$ cat src/rtl/conv_pkg.sv
`default_nettype none
// ============================================================================
//  Module      : conv_pkg
//  Description : Shared definitions for the convolution tap sequencer:
//                default widths, sequencer state encoding, and the 8-bit
//                pixel clamp applied to the signed accumulated sum.
//  Revision    : 1.0  initial release
// ============================================================================
package conv_pkg;

    localparam int DATA_W_DEF = 8;
    localparam int ACC_W_DEF  = 32;

    typedef enum logic [2:0] {
        IDLE   = 3'd0,
        CLEAR  = 3'd1,
        STREAM = 3'd2,
        DRAIN  = 3'd3,
        DONE   = 3'd4
    } state_t;

    // Saturate a signed sum into the displayable 0..255 pixel range.
    // Callers sign-extend their accumulator to 64 bits first.
    function automatic logic [7:0] clamp_u8(input logic signed [63:0] v);
        if (v < 64'sd0)
            return 8'd0;
        else if (v > 64'sd255)
            return 8'hFF;
        else
            return v[7:0];
    endfunction

endpackage : conv_pkg
`default_nettype wire

$ cat src/rtl/conv_coef_bank.sv
`default_nettype none
// ============================================================================
//  Module      : conv_coef_bank
//  Description : TAPS-entry kernel weight register file. One write port
//                (qualified by the caller), one combinational read port.
//  Ports       : Clk, Reset (async, active-high) ; we/waddr/wdata write ;
//                raddr -> rdata combinational read.
//  Revision    : 1.0  initial release
// ============================================================================
module conv_coef_bank #(
    parameter int TAPS   = 9,
    parameter int DATA_W = 8,
    parameter int ADDR_W = 4
) (
    input  logic              Clk,
    input  logic              Reset,
    input  logic              we,
    input  logic [ADDR_W-1:0] waddr,
    input  logic [DATA_W-1:0] wdata,
    input  logic [ADDR_W-1:0] raddr,
    output logic [DATA_W-1:0] rdata
);

    // All taps flattened so the read mux is a single indexed part-select.
    logic [TAPS*DATA_W-1:0] taps_flat;

    for (genvar i = 0; i < TAPS; i++) begin : g_tap
        logic [DATA_W-1:0] tap_q;
        logic [DATA_W-1:0] tap_d;

        always_comb begin
            tap_d = tap_q;
            if (we && (waddr == ADDR_W'(i)))
                tap_d = wdata;
        end

        always_ff @(posedge Clk or posedge Reset) begin
            if (Reset)
                tap_q <= '0;
            else
                tap_q <= tap_d;
        end

        assign taps_flat[i*DATA_W +: DATA_W] = tap_q;
    end

    assign rdata = taps_flat[int'(raddr)*DATA_W +: DATA_W];

endmodule : conv_coef_bank
`default_nettype wire

$ cat src/rtl/conv_tap_sequencer.sv
`default_nettype none
// ============================================================================
//  Module      : conv_tap_sequencer
//  Description : Feeds (pixel, weight) pairs to an external MAC for each
//                accepted image window, waits for the MAC pipeline to settle,
//                captures the accumulated sum and presents it (plus an
//                8-bit clamped pixel) on a valid/ready output.
//  Ports       : Clk, Reset (async, active-high)
//                coef_we/coef_addr/coef_data : kernel write (IDLE only)
//                win_valid/win_ready/win_data: window input handshake
//                x, y, AccumReset            : MAC operands and clear
//                LocalReg                    : MAC accumulator value
//                out_valid/out_ready/out_data/out_pix : result handshake
//                busy                        : high outside IDLE
//  Revision    : 1.0  initial release
// ============================================================================
module conv_tap_sequencer
    import conv_pkg::*;
#(
    parameter int TAPS    = 9,
    parameter int DATA_W  = DATA_W_DEF,
    parameter int ACC_W   = ACC_W_DEF,
    parameter int MAC_LAT = 1,
    localparam int ADDR_W = (TAPS > 1) ? $clog2(TAPS) : 1
) (
    input  logic                   Clk,
    input  logic                   Reset,
    input  logic                   coef_we,
    input  logic [ADDR_W-1:0]      coef_addr,
    input  logic [DATA_W-1:0]      coef_data,
    input  logic                   win_valid,
    output logic                   win_ready,
    input  logic [TAPS*DATA_W-1:0] win_data,
    output logic [DATA_W-1:0]      x,
    output logic [DATA_W-1:0]      y,
    output logic                   AccumReset,
    input  logic [ACC_W-1:0]       LocalReg,
    output logic                   out_valid,
    input  logic                   out_ready,
    output logic [ACC_W-1:0]       out_data,
    output logic [7:0]             out_pix,
    output logic                   busy
);

    localparam logic [ADDR_W-1:0] IDX_LAST   = ADDR_W'(TAPS - 1);
    localparam logic [2:0]        DRAIN_LAST = 3'(MAC_LAT - 1);

    state_t                  state_q,  state_d;
    logic [ADDR_W-1:0]       idx_q,    idx_d;
    logic [2:0]              drain_q,  drain_d;
    logic [TAPS*DATA_W-1:0]  win_q,    win_d;
    logic [ACC_W-1:0]        result_q, result_d;

    logic                    coef_wr_en;
    logic [DATA_W-1:0]       coef_rd;

    // Kernel may only change between windows so a window in flight always
    // sees one consistent kernel. Same-cycle write + accept is fine: the
    // first tap is read two edges later.
    assign coef_wr_en = coef_we && (state_q == IDLE) &&
                        ({{(32-ADDR_W){1'b0}}, coef_addr} < 32'(TAPS));

    conv_coef_bank #(
        .TAPS   (TAPS),
        .DATA_W (DATA_W),
        .ADDR_W (ADDR_W)
    ) u_coef_bank (
        .Clk   (Clk),
        .Reset (Reset),
        .we    (coef_wr_en),
        .waddr (coef_addr),
        .wdata (coef_data),
        .raddr (idx_q),
        .rdata (coef_rd)
    );

    always_comb begin
        state_d  = state_q;
        idx_d    = idx_q;
        drain_d  = drain_q;
        win_d    = win_q;
        result_d = result_q;

        case (state_q)
            IDLE: begin
                if (win_valid) begin
                    win_d   = win_data;
                    state_d = CLEAR;
                end
            end
            CLEAR: begin
                idx_d   = '0;
                state_d = STREAM;
            end
            STREAM: begin
                if (idx_q == IDX_LAST) begin
                    drain_d = '0;
                    state_d = DRAIN;
                end else begin
                    idx_d = idx_q + 1'b1;
                end
            end
            DRAIN: begin
                // Zero operands keep the sum while the MAC pipeline empties.
                if (drain_q == DRAIN_LAST) begin
                    result_d = LocalReg;
                    state_d  = DONE;
                end else begin
                    drain_d = drain_q + 1'b1;
                end
            end
            DONE: begin
                if (out_ready)
                    state_d = IDLE;
            end
            default: state_d = IDLE;
        endcase
    end

    always_ff @(posedge Clk or posedge Reset) begin
        if (Reset) begin
            state_q  <= IDLE;
            idx_q    <= '0;
            drain_q  <= '0;
            win_q    <= '0;
            result_q <= '0;
        end else begin
            state_q  <= state_d;
            idx_q    <= idx_d;
            drain_q  <= drain_d;
            win_q    <= win_d;
            result_q <= result_d;
        end
    end

    // Reset is folded into the outputs so the MAC is held clear and no
    // window is accepted while Reset is asserted.
    assign win_ready  = (state_q == IDLE) && !Reset;
    assign AccumReset = Reset || (state_q == CLEAR);
    assign x          = (state_q == STREAM) ? win_q[int'(idx_q)*DATA_W +: DATA_W] : '0;
    assign y          = (state_q == STREAM) ? coef_rd : '0;
    assign out_valid  = (state_q == DONE);
    assign out_data   = result_q;
    assign out_pix    = clamp_u8(64'($signed(result_q)));
    assign busy       = (state_q != IDLE);

endmodule : conv_tap_sequencer
`default_nettype wire

$ cat config.mk
export PLATFORM = asap7
export DESIGN_NAME = conv_tap_sequencer
export DESIGN_NICKNAME = d
export VERILOG_FILES = /design/src/rtl/conv_pkg.sv /design/src/rtl/conv_coef_bank.sv /design/src/rtl/conv_tap_sequencer.sv
export SDC_FILE = /design/constraint.sdc
export NUM_CORES = 1
export LEC_CHECK = 0
export BUFFER_PORTS_ARGS = -buffer_cell BUFx2_ASAP7_75t_R
export CAP_MARGIN = 0
export CORE_UTILIZATION = 50
export CORNER = BC
export DETAILED_ROUTE_END_ITERATION = 7
export PLACE_DENSITY = 0.78
export SYNTH_ARGS = -nofsm -noshare
export SYNTH_HDL_FRONTEND = slang
export SYNTH_SLANG_ARGS = --single-unit
$ cat constraint.sdc
# times in ps, capacitances in fF
create_clock -name Clk -period 776 [get_ports Clk]
set_input_delay 155.2 -clock Clk [delete_from_list [all_inputs] [get_ports Clk]]
set_output_delay 155.2 -clock Clk [all_outputs]
set_load 1 [all_outputs]
==> results.cfg, run 1 <==
[critical_path]
startpoint_type = flop
critPathKind = reg2out
r2r_start = state_q[2]$_DFFE_PP0P_
arrival_ps = 378
path_max_fanout = 69
path_cells = BUFx3 > AND4x1 > AND2x2 > AO32x1 > BUFx2
r2r-end = win_q[27]$_DFFE_PP0P_
cpMaxStageDelayCell = DFFASRHQNx1
crit_family = flip-flops
r2r_cells = 5
crit_required_ps = 621
rrSetupSlack_ps = 332
cp-end-kind = output port
worst-path-buf-inv = 2
cpPeakStageDelay_ps = 97

[placed_design]
dpl.hpwl_um = 2110
portBuffers = 180
place.gp.congestion = 0.5616
dpl-instance-area_um2 = 159.5

[finish]
final_common_cell = OA21x2
diodes = 0
fin_util_pct = 58.76
final_cell_area_um2 = 165.2
fill_cells = 1498
layout-drive-gt1-share_pct = 39.15
mostFrequentLayoutCells = OA21x2, DFFASRHQNx1, TIEHIx1
layout.nets = 1398
syn2layout_area_growth_pct = 16.43

[floorplanning]
row_count = 62
coreArea_um2 = 281.1
dieArea_um2 = 355.1
dieHeight_um = 18.85
start_util_pct = 50.47
die_w_um = 18.85
io-pin-count = 181

[sta]
final-setup-viol-count = 0
fmax_ghz = 1.875
min_period_ps = 533.4
period_share_pct = 68.74
finalHoldViolCount = 0
rsz0062_at_grt = no
max-slew-margin-rel_pct = 11.01
worstMarginPinSlew_ps = 284.8
setup_total_negative_slack_ps = 0
slew_viol_final = 0
skew_ps = 4.511
whs_ps = 47.03

[global_route]
grt_usage_pct = 10.37
grt_start_max_net_pins = 87
grt_pass1_vias = 9119
grt_pass1_wl_um = 4767
overflow = 0

[route]
postRouteAntennaNets = 0
viasPerCell = 7.152
first_pass_iters = 4
drt_iter0_markers = 286
drt_drc_violations_left = 0
avgRoutedWirePerCell_um = 2.163
drt-total-wl_um = 3059
via_count = 10110

[synthesis]
synthesis.area_um2 = 141.9
ys_ff_latch = 186
yosys_warnings = 1
synth-async-reset-ratio_pct = 100.0
yosys.cell_types.count = 31
syn_area_per_cell_um2 = 0.1463
yosysSeqAreaShare_pct = 49.69
ys.flop_type = DFFASRHQNx1
syn_inst = 970

[clocking]
cts_buffers = 17
cts_resized = 0
cts_setup_buffers = 0
cts_tree = built
clk_latency_ps = 64
ctsHoldBuffers = 0
root_buffer = BUFx4
cts.sinks = 186
htree_num_levels = 4
clkTransAtPathRegs_ps = 15
clock_path_buffers = 2

[power]
powerDensity_nw_per_um2 = 11930
leakagePower_uw = 0.08157
peakVddDrop_mv = 2.988

[hold_path]
worstHoldPathCells = 2
worstHoldStart = u_coef_bank.g_tap[2].tap_q[0]$_DFFE_PP0P_
hold_end = u_coef_bank.g_tap[2].tap_q[0]$_DFFE_PP0P_
worstHoldPathType = reg2reg

[run_status]
outcome = finished, final reports clean

[job]
cap_violations = 0
## Yosys cell counts (12+ instances only)
cell | n | area share (%)
OR2x2 | 14 | 0.86
OR3x1 | 20 | 1.2
AOI21x1 | 12 | 0.99
AND2x2 | 37 | 2.3
NAND2x1 | 159 | 9.8
INVx1 | 85 | 2.6
AO21x1 | 91 | 5.6
OA211x2 | 37 | 3.0
DFFASRHQNx1 | 186 | 50
BUFx2 | 60 | 3.1
OA21x2 | 193 | 14
BUFx6f | 15 | 1.5
## metrics by stage
| step | setup slack (ps) | instances | power (µW) |
|---|---|---|---|
| 2_1_floorplan | 24.97 | 1155 | 1537 |
| 3_3_place_gp | 316.3 | 1382 | 1667 |
| 3_5_place_dp | 312.5 | 1382 | 1674 |
| 4_1_cts | 243.3 | 1414 | 1969 |
| 5_1_grt | 232.8 | 1414 | 2032 |
| 6_report | 242.6 | 1414 | 1970 |
## cells by family (layout without fill, tap and decap cells)
group                     after synthesis  count (layout)  share of synthesized area, %
other                                   1             186                       0.03083
xor gates and xnor gates                1               1                        0.1130
and+or+nand+nor                       257             257                         16.27
AOI/OAI and AO/OA                     358             358                         25.81
buffers and inverters                 167             302                         8.087
DFF                                   186             186                         49.69
## tightest hold or removal path, cell delays in order (launching register included)
cell         delay [ps]
DFFASRHQNx1          42
NAND2x1               7
OA21x2               12
## area by class of cell
class	instances	area, µm²	area share, %
Inverter	85	3.747	2.268
Clock inverter	12	1.866	1.130
Timing Repair Buffer	185	13.56	8.208
Tap cell	124	3.616	2.189
Tie cell	186	8.136	4.925
Clock buffer	20	3.849	2.330
Sequential cell	186	70.51	42.68
Multi-Input combinational cell	616	59.92	36.27
## registers in the layout (all words and copies together), names as in the netlist
signal                   cells
u_coef_bank.g_tap.tap_q     72
win_q                       72
out_data                    32
idx_q                        4
drain_q                      3
state_q                      3
## report_power, final
part / internal [µW] / switching [µW]
clock: 150 / 147
combinational: 529 / 407
sequential: 605 / 132
## metal layers
metal  vias up  routed length, µm  track usage (%)
M5           0                158            3.761
M3         720               1474            20.22
M1        3670                  -                -
M7           -                  0                0
M4         136                349            2.746
M2        5587               1076            24.38
M6           0                  0                0
## worst max path at each step
stage	startpoint	endpoint	slack, ps	cells past startpoint
2_1_floorplan	Reset	AccumReset	25	2
3_3_place_gp	idx_q[0]$_DFFE_PP0P_	y[4]	316	5
3_5_place_dp	idx_q[0]$_DFFE_PP0P_	y[4]	312	5
4_1_cts	idx_q[0]$_DFFE_PP0P_	y[4]	243	5
5_1_grt	idx_q[0]$_DFFE_PP0P_	y[4]	233	5
6_report	idx_q[0]$_DFFE_PP0P_	y[4]	243	5
Note: power is estimated with default switching activity, not from simulation.
==> inputs of run 2 (changes only) <==
- ABC_AREA: not set -> 1
- clock period: 776 -> 540 ps (I/O delays scaled with it)
==> run 2 against run 1 <==
Clock power rose by 46%; clock-buffer cell count did not move; sequential cell count did not move; global-route usage rose by 0.30 points; design area rose by 14%; sequential power rose by 44%; routed wire length rose by 17%; via count rose by 14%; largest power group unchanged.
==> results.cfg, run 2 <==
[run_status]
outcome = finished, final reports clean

[synthesis]
syn_area_per_cell_um2 = 0.1395
syn_inst = 1175
yosys_warnings = 1
synth_common_cells = NAND2x1, DFFASRHQNx1, OAI21x1
netlist.top_cell.by_area = DFFASRHQNx1
synth.area.top_cells = DFFASRHQNx1, OAI21x1, NAND2x1
yosys.area.top_type_share_pct = 43.01
yosysSeqAreaShare_pct = 43.01
yosysMostFrequentCell = NAND2x1
ys.flop_type = DFFASRHQNx1
yosys.cell_types.count = 24
ys_ff_latch = 186
synth-async-reset-ratio_pct = 100.0
synthesis.area_um2 = 163.9

[route]
postRouteAntennaNets = 0
drt_drc_violations_left = 0
maxUsedRoutingLayer = M5
first_pass_iters = 4
m3_length_um = 1787
drt_iter0_markers = 300
wl_m2_um = 1275
avgRoutedWirePerCell_um = 2.193
viasPerCell = 7.056
via_count = 11500
m4_length_um = 376
drt-total-wl_um = 3572

[sta]
rsz0062_at_grt = no
worstMarginPinSlew_ps = 234.1
setup_total_negative_slack_ps = 0
whs_ps = 44.40
max-slew-margin-rel_pct = 26.84
min_period_ps = 472.3
slew_viol_final = 0
skew_ps = 4.733
period_share_pct = 87.47
finalHoldViolCount = 0
final-setup-viol-count = 0
fmax_ghz = 2.117

[clocking]
cts_tree = built
ctsHoldBuffers = 0
cts_buffers = 17
cts_setup_buffers = 0
cts.sinks = 186
root_buffer = BUFx4
clock_path_buffers = 2
clk_latency_ps = 65
clkTransAtPathRegs_ps = 16
htree_num_levels = 4
cts_resized = 0

[finish]
final_cell_area_um2 = 188.6
fill_cells = 1705
multi_input_area_um2 = 78.98
ff_latch_area_um2 = 70.51
layout.nets = 1605
mostFrequentLayoutCells = NAND2x1, DFFASRHQNx1, TIEHIx1
layout.cells.non_filler = 1629
final_common_cell = NAND2x1
layout-drive-gt1-share_pct = 24.92
diodes = 0
syn2layout_area_growth_pct = 15.07

[power]
peakVddDrop_mv = 4.710
leakagePower_uw = 0.08918
powerDensity_nw_per_um2 = 15880
p_total_uw = 2996

[global_route]
grt_pass1_wl_um = 5539
grt_start_max_net_pins = 86
overflow = 0
grt_pass1_vias = 10530
grt_usage_pct = 10.67

[floorplanning]
coreArea_um2 = 321.4
start_util_pct = 51.01
dieArea_um2 = 404.3
die_w_um = 20.11
dieHeight_um = 20.11
row_count = 66
io-pin-count = 181

[placed_design]
dpl-instance-area_um2 = 182.5
place.gp.congestion = 0.5629
portBuffers = 180
dpl.hpwl_um = 2453
dp.cells = 1596

[critical_path]
path_max_fanout = 65
crit_required_ps = 432
cp-end-kind = output port
critPathKind = reg2out
arrival_ps = 364
startpoint_type = flop

[job]
cap_violations = 0

[hold_path]
worstHoldPathType = reg2reg
run 2: cell types whose count changed after synthesis, sizes merged, moves of 37 or more:
| cell | before | now |
|---|---|---|
| NAND2 | 159 | 202 |
| AO21 | 91 | 52 |
| OAI21 | 2 | 154 |
| INV | 85 | 154 |
| OA21 | 193 | 97 |
| OA211 | 37 | 0 |
| NOR2 | 6 | 65 |
| NAND3 | 3 | 66 |
run 2: metrics by stage:
| step | setup WS, ps | utilization [%] |
|---|---|---|
| after global routing | 57.05 | 58.69 |
| after detailed placement | 146.9 | 56.80 |
| after global placement | 150.1 | 56.80 |
| after floorplan | 81.00 | - |
| final | 67.68 | 58.69 |
| after CTS | 75.56 | 58.59 |
run 2: per-layer routing:
layer | vias to the layer above | track usage, %
M7 | - | 0
M6 | 0 | 0
M5 | 0 | 2.980
M4 | 127 | 2.665
M3 | 786 | 21.64
M2 | 6393 | 24.94
M1 | 4189 | -
run 2: final cells by class:
class / count / area share [%]
Inverter: 154 / 3.625
Clock buffer: 20 / 2.071
Multi-Input combinational cell: 748 / 41.87
Tap cell: 132 / 2.041
Timing Repair Buffer: 191 / 7.714
Tie cell: 186 / 4.313
Sequential cell: 186 / 37.38
Clock inverter: 12 / 0.9893
run 2: worst paths after layout:
path | to | start | depth (start not counted) | slack [ps]
max reg2reg | win_q[40]$_DFFE_PP0P_ | state_q[0]$_DFFE_PP0P_ | 5 | 216
min reg2reg | drain_q[1]$_DFFE_PP0P_ | drain_q[1]$_DFFE_PP0P_ | 1 | 44
max in group asynchronous | u_coef_bank.g_tap[1].tap_q[6]$_DFFE_PP0P_ | Reset | 4 | 333
max | y[5] | idx_q[0]$_DFFE_PP0P_ | 6 | 68
min in group asynchronous | out_data[4]$_DFFE_PP0P_ | Reset | 2 | 74
min | drain_q[1]$_DFFE_PP0P_ | drain_q[1]$_DFFE_PP0P_ | 1 | 44
run 2: report_power, final:
part           internal [µW]  switching, µW
logic                    667            836
registers                868            190
clock network            220            216
run 2: cells by family (layout without fill, tap and decap cells):
family                 count (synthesis)  in the layout  synth area share [%]
AO/OA/AOI/OAI                        346            346                 23.40
buffers and inverters                240            377                 8.858
flip-flops                           186            186                 43.01
other                                  1            186               0.02668
AND/OR/NAND/NOR                      402            402                 24.71
run 2: worst max-delay path: stages, from the launching register on:
cell	delay [ps]
DFFASRHQNx1	47
BUFx6f	30
INVx2	103
AOI211x1	45
OAI21x1	17
OAI21x1	9
BUFx2	16
==> inputs of run 3 (changes only) <==
- CORE_ASPECT_RATIO: not set -> 1.1
- GPL_TIMING_DRIVEN: not set -> 0
==> run 3 against run 2 <==
Routed wire length grew 8.0%; clock skew grew 0.82 ps; combinational power grew 5%; largest cell class unchanged; largest power group unchanged.
==> results.cfg, run 3 (synthesis gave the netlist of run 2 again) <==
[run_status]
outcome = finished, final reports clean

[clocking]
cts_buffers = 17
clk_latency_ps = 67
cts_resized = 0
root_buffer = BUFx4
cts_setup_buffers = 0
cts.sinks = 186
htree_num_levels = 4
clock_path_buffers = 2
clkTransAtPathRegs_ps = 16
ctsHoldBuffers = 0
cts_tree = built

[sta]
whs_ps = 45.24
skew_ps = 5.556
rsz0062_at_grt = no
fmax_ghz = 2.508
setup_total_negative_slack_ps = 0
finalHoldViolCount = 0
period_share_pct = 73.85
max-slew-margin-rel_pct = 70.07
min_period_ps = 398.8
final-setup-viol-count = 0
slew_viol_final = 0
worstMarginPinSlew_ps = 95.78
setup_ws_ps = 141.2

[global_route]
overflow = 0
grt_pass1_wl_um = 5820
grt_usage_pct = 11.70
grt_pass1_vias = 10900
gr-usage-m3_pct = 24.24
busiest_layer = M2
grt_start_max_net_pins = 61
m2_usage_pct = 26.49
grt_use_m4_pct = 2.938

[route]
drt_iter0_markers = 247
avgRoutedWirePerCell_um = 2.262
postRouteAntennaNets = 0
via_count = 11800
first_pass_iters = 4
drt_drc_violations_left = 0
drt-total-wl_um = 3856
viasPerCell = 6.923

[placed_design]
dpl.hpwl_um = 2925
portBuffers = 170
dp_slack_ps = 213.7
place.gp.congestion = 0.5923

[power]
powerDensity_nw_per_um2 = 15630
peakVddDrop_mv = 5.060
leakagePower_uw = 0.09537

[floorplanning]
row_count = 70
dieHeight_um = 20.99
die_w_um = 19.26
start_util_pct = 50.35
dieArea_um2 = 404.4
coreArea_um2 = 325.6
io-pin-count = 181

[critical_path]
startpoint_type = flop
r2r_cells = 7
critPathKind = reg2out
path_max_fanout = 10
arrival_ps = 291
cp-end-kind = output port
crit_required_ps = 432

[hold_path]
worstHoldPathCells = 1
worstHoldPathType = reg2reg

[finish]
fin_util_pct = 59.85
diodes = 0
multi_input_area_um2 = 78.86
layout.nets = 1673
layout-drive-gt1-share_pct = 27.99
final_common_cell = BUFx2
syn2layout_area_growth_pct = 18.85
fill_cells = 1747
mostFrequentLayoutCells = BUFx2, NAND2x1, DFFASRHQNx1, TIEHIx1, OAI21x1
ff_latch_area_um2 = 70.51

[job]
cap_violations = 0
==> run 3: layout make-up <==
cell class                      instances  area share, %
Clock inverter                         13         0.8905
Sequential cell                       186          36.19
Clock buffer                           19          1.856
Multi-Input combinational cell        748          40.47
Buffer                                 86          3.966
Tie cell                              186          4.175
Inverter                              154          3.502
Tap cell                              140          2.095
Timing Repair Buffer                  173          6.854
==> run 3: worst max-delay path, cell delays in order, from the launching register on <==
cell         delay, ps
DFFASRHQNx1         60
NAND2x2             23
NOR2x1              25
AND2x2              23
BUFx3               20
BUFx3               30
OAI21x1             12
OAI21x1             10
BUFx2               16
==> run 3: where the power goes <==
part | leakage, µW | internal, µW | switching (µW) | total (µW)
Sequential | 0.0216 | 868 | 177 | 1040
Combinational | 0.0693 | 692 | 884 | 1580
Clock | 0.00444 | 204 | 220 | 424
==> run 3: final timing paths <==
path / start / end / slack (ps)
worst max-delay path: state_q[2]$_DFFE_PP0P_ / y[0] / 141
worst min-delay path: drain_q[1]$_DFFE_PP0P_ / drain_q[1]$_DFFE_PP0P_ / 45
worst max register to register: state_q[2]$_DFFE_PP0P_ / u_coef_bank.g_tap[1].tap_q[1]$_DFFE_PP0P_ / 312
worst min register to register: drain_q[1]$_DFFE_PP0P_ / drain_q[1]$_DFFE_PP0P_ / 45
max in group asynchronous: Reset / win_q[30]$_DFFE_PP0P_ / 367
min in group asynchronous: Reset / out_data[7]$_DFFE_PP0P_ / 62
==> run 3: stage by stage <==
stage,total power (µW),instances,area [µm²]
final,3045,1705,194.8
after global routing,3141,1705,194.8
after CTS,3047,1705,194.8
after detailed placement,2627,1673,189.5
after global placement,2616,1670,188.5
after floorplan,2342,1360,172.0
==> run 3: routing by layer <==
layer / up-vias / part of all wire [%] / wire length [µm]
M6: 0 / 0 / 0
M7: - / 0 / 0
M1: 4325 / - / -
M2: 6528 / 33 / 1268
M4: 138 / 12 / 465
M3: 812 / 51 / 1968
M5: 0 / 4.0 / 153
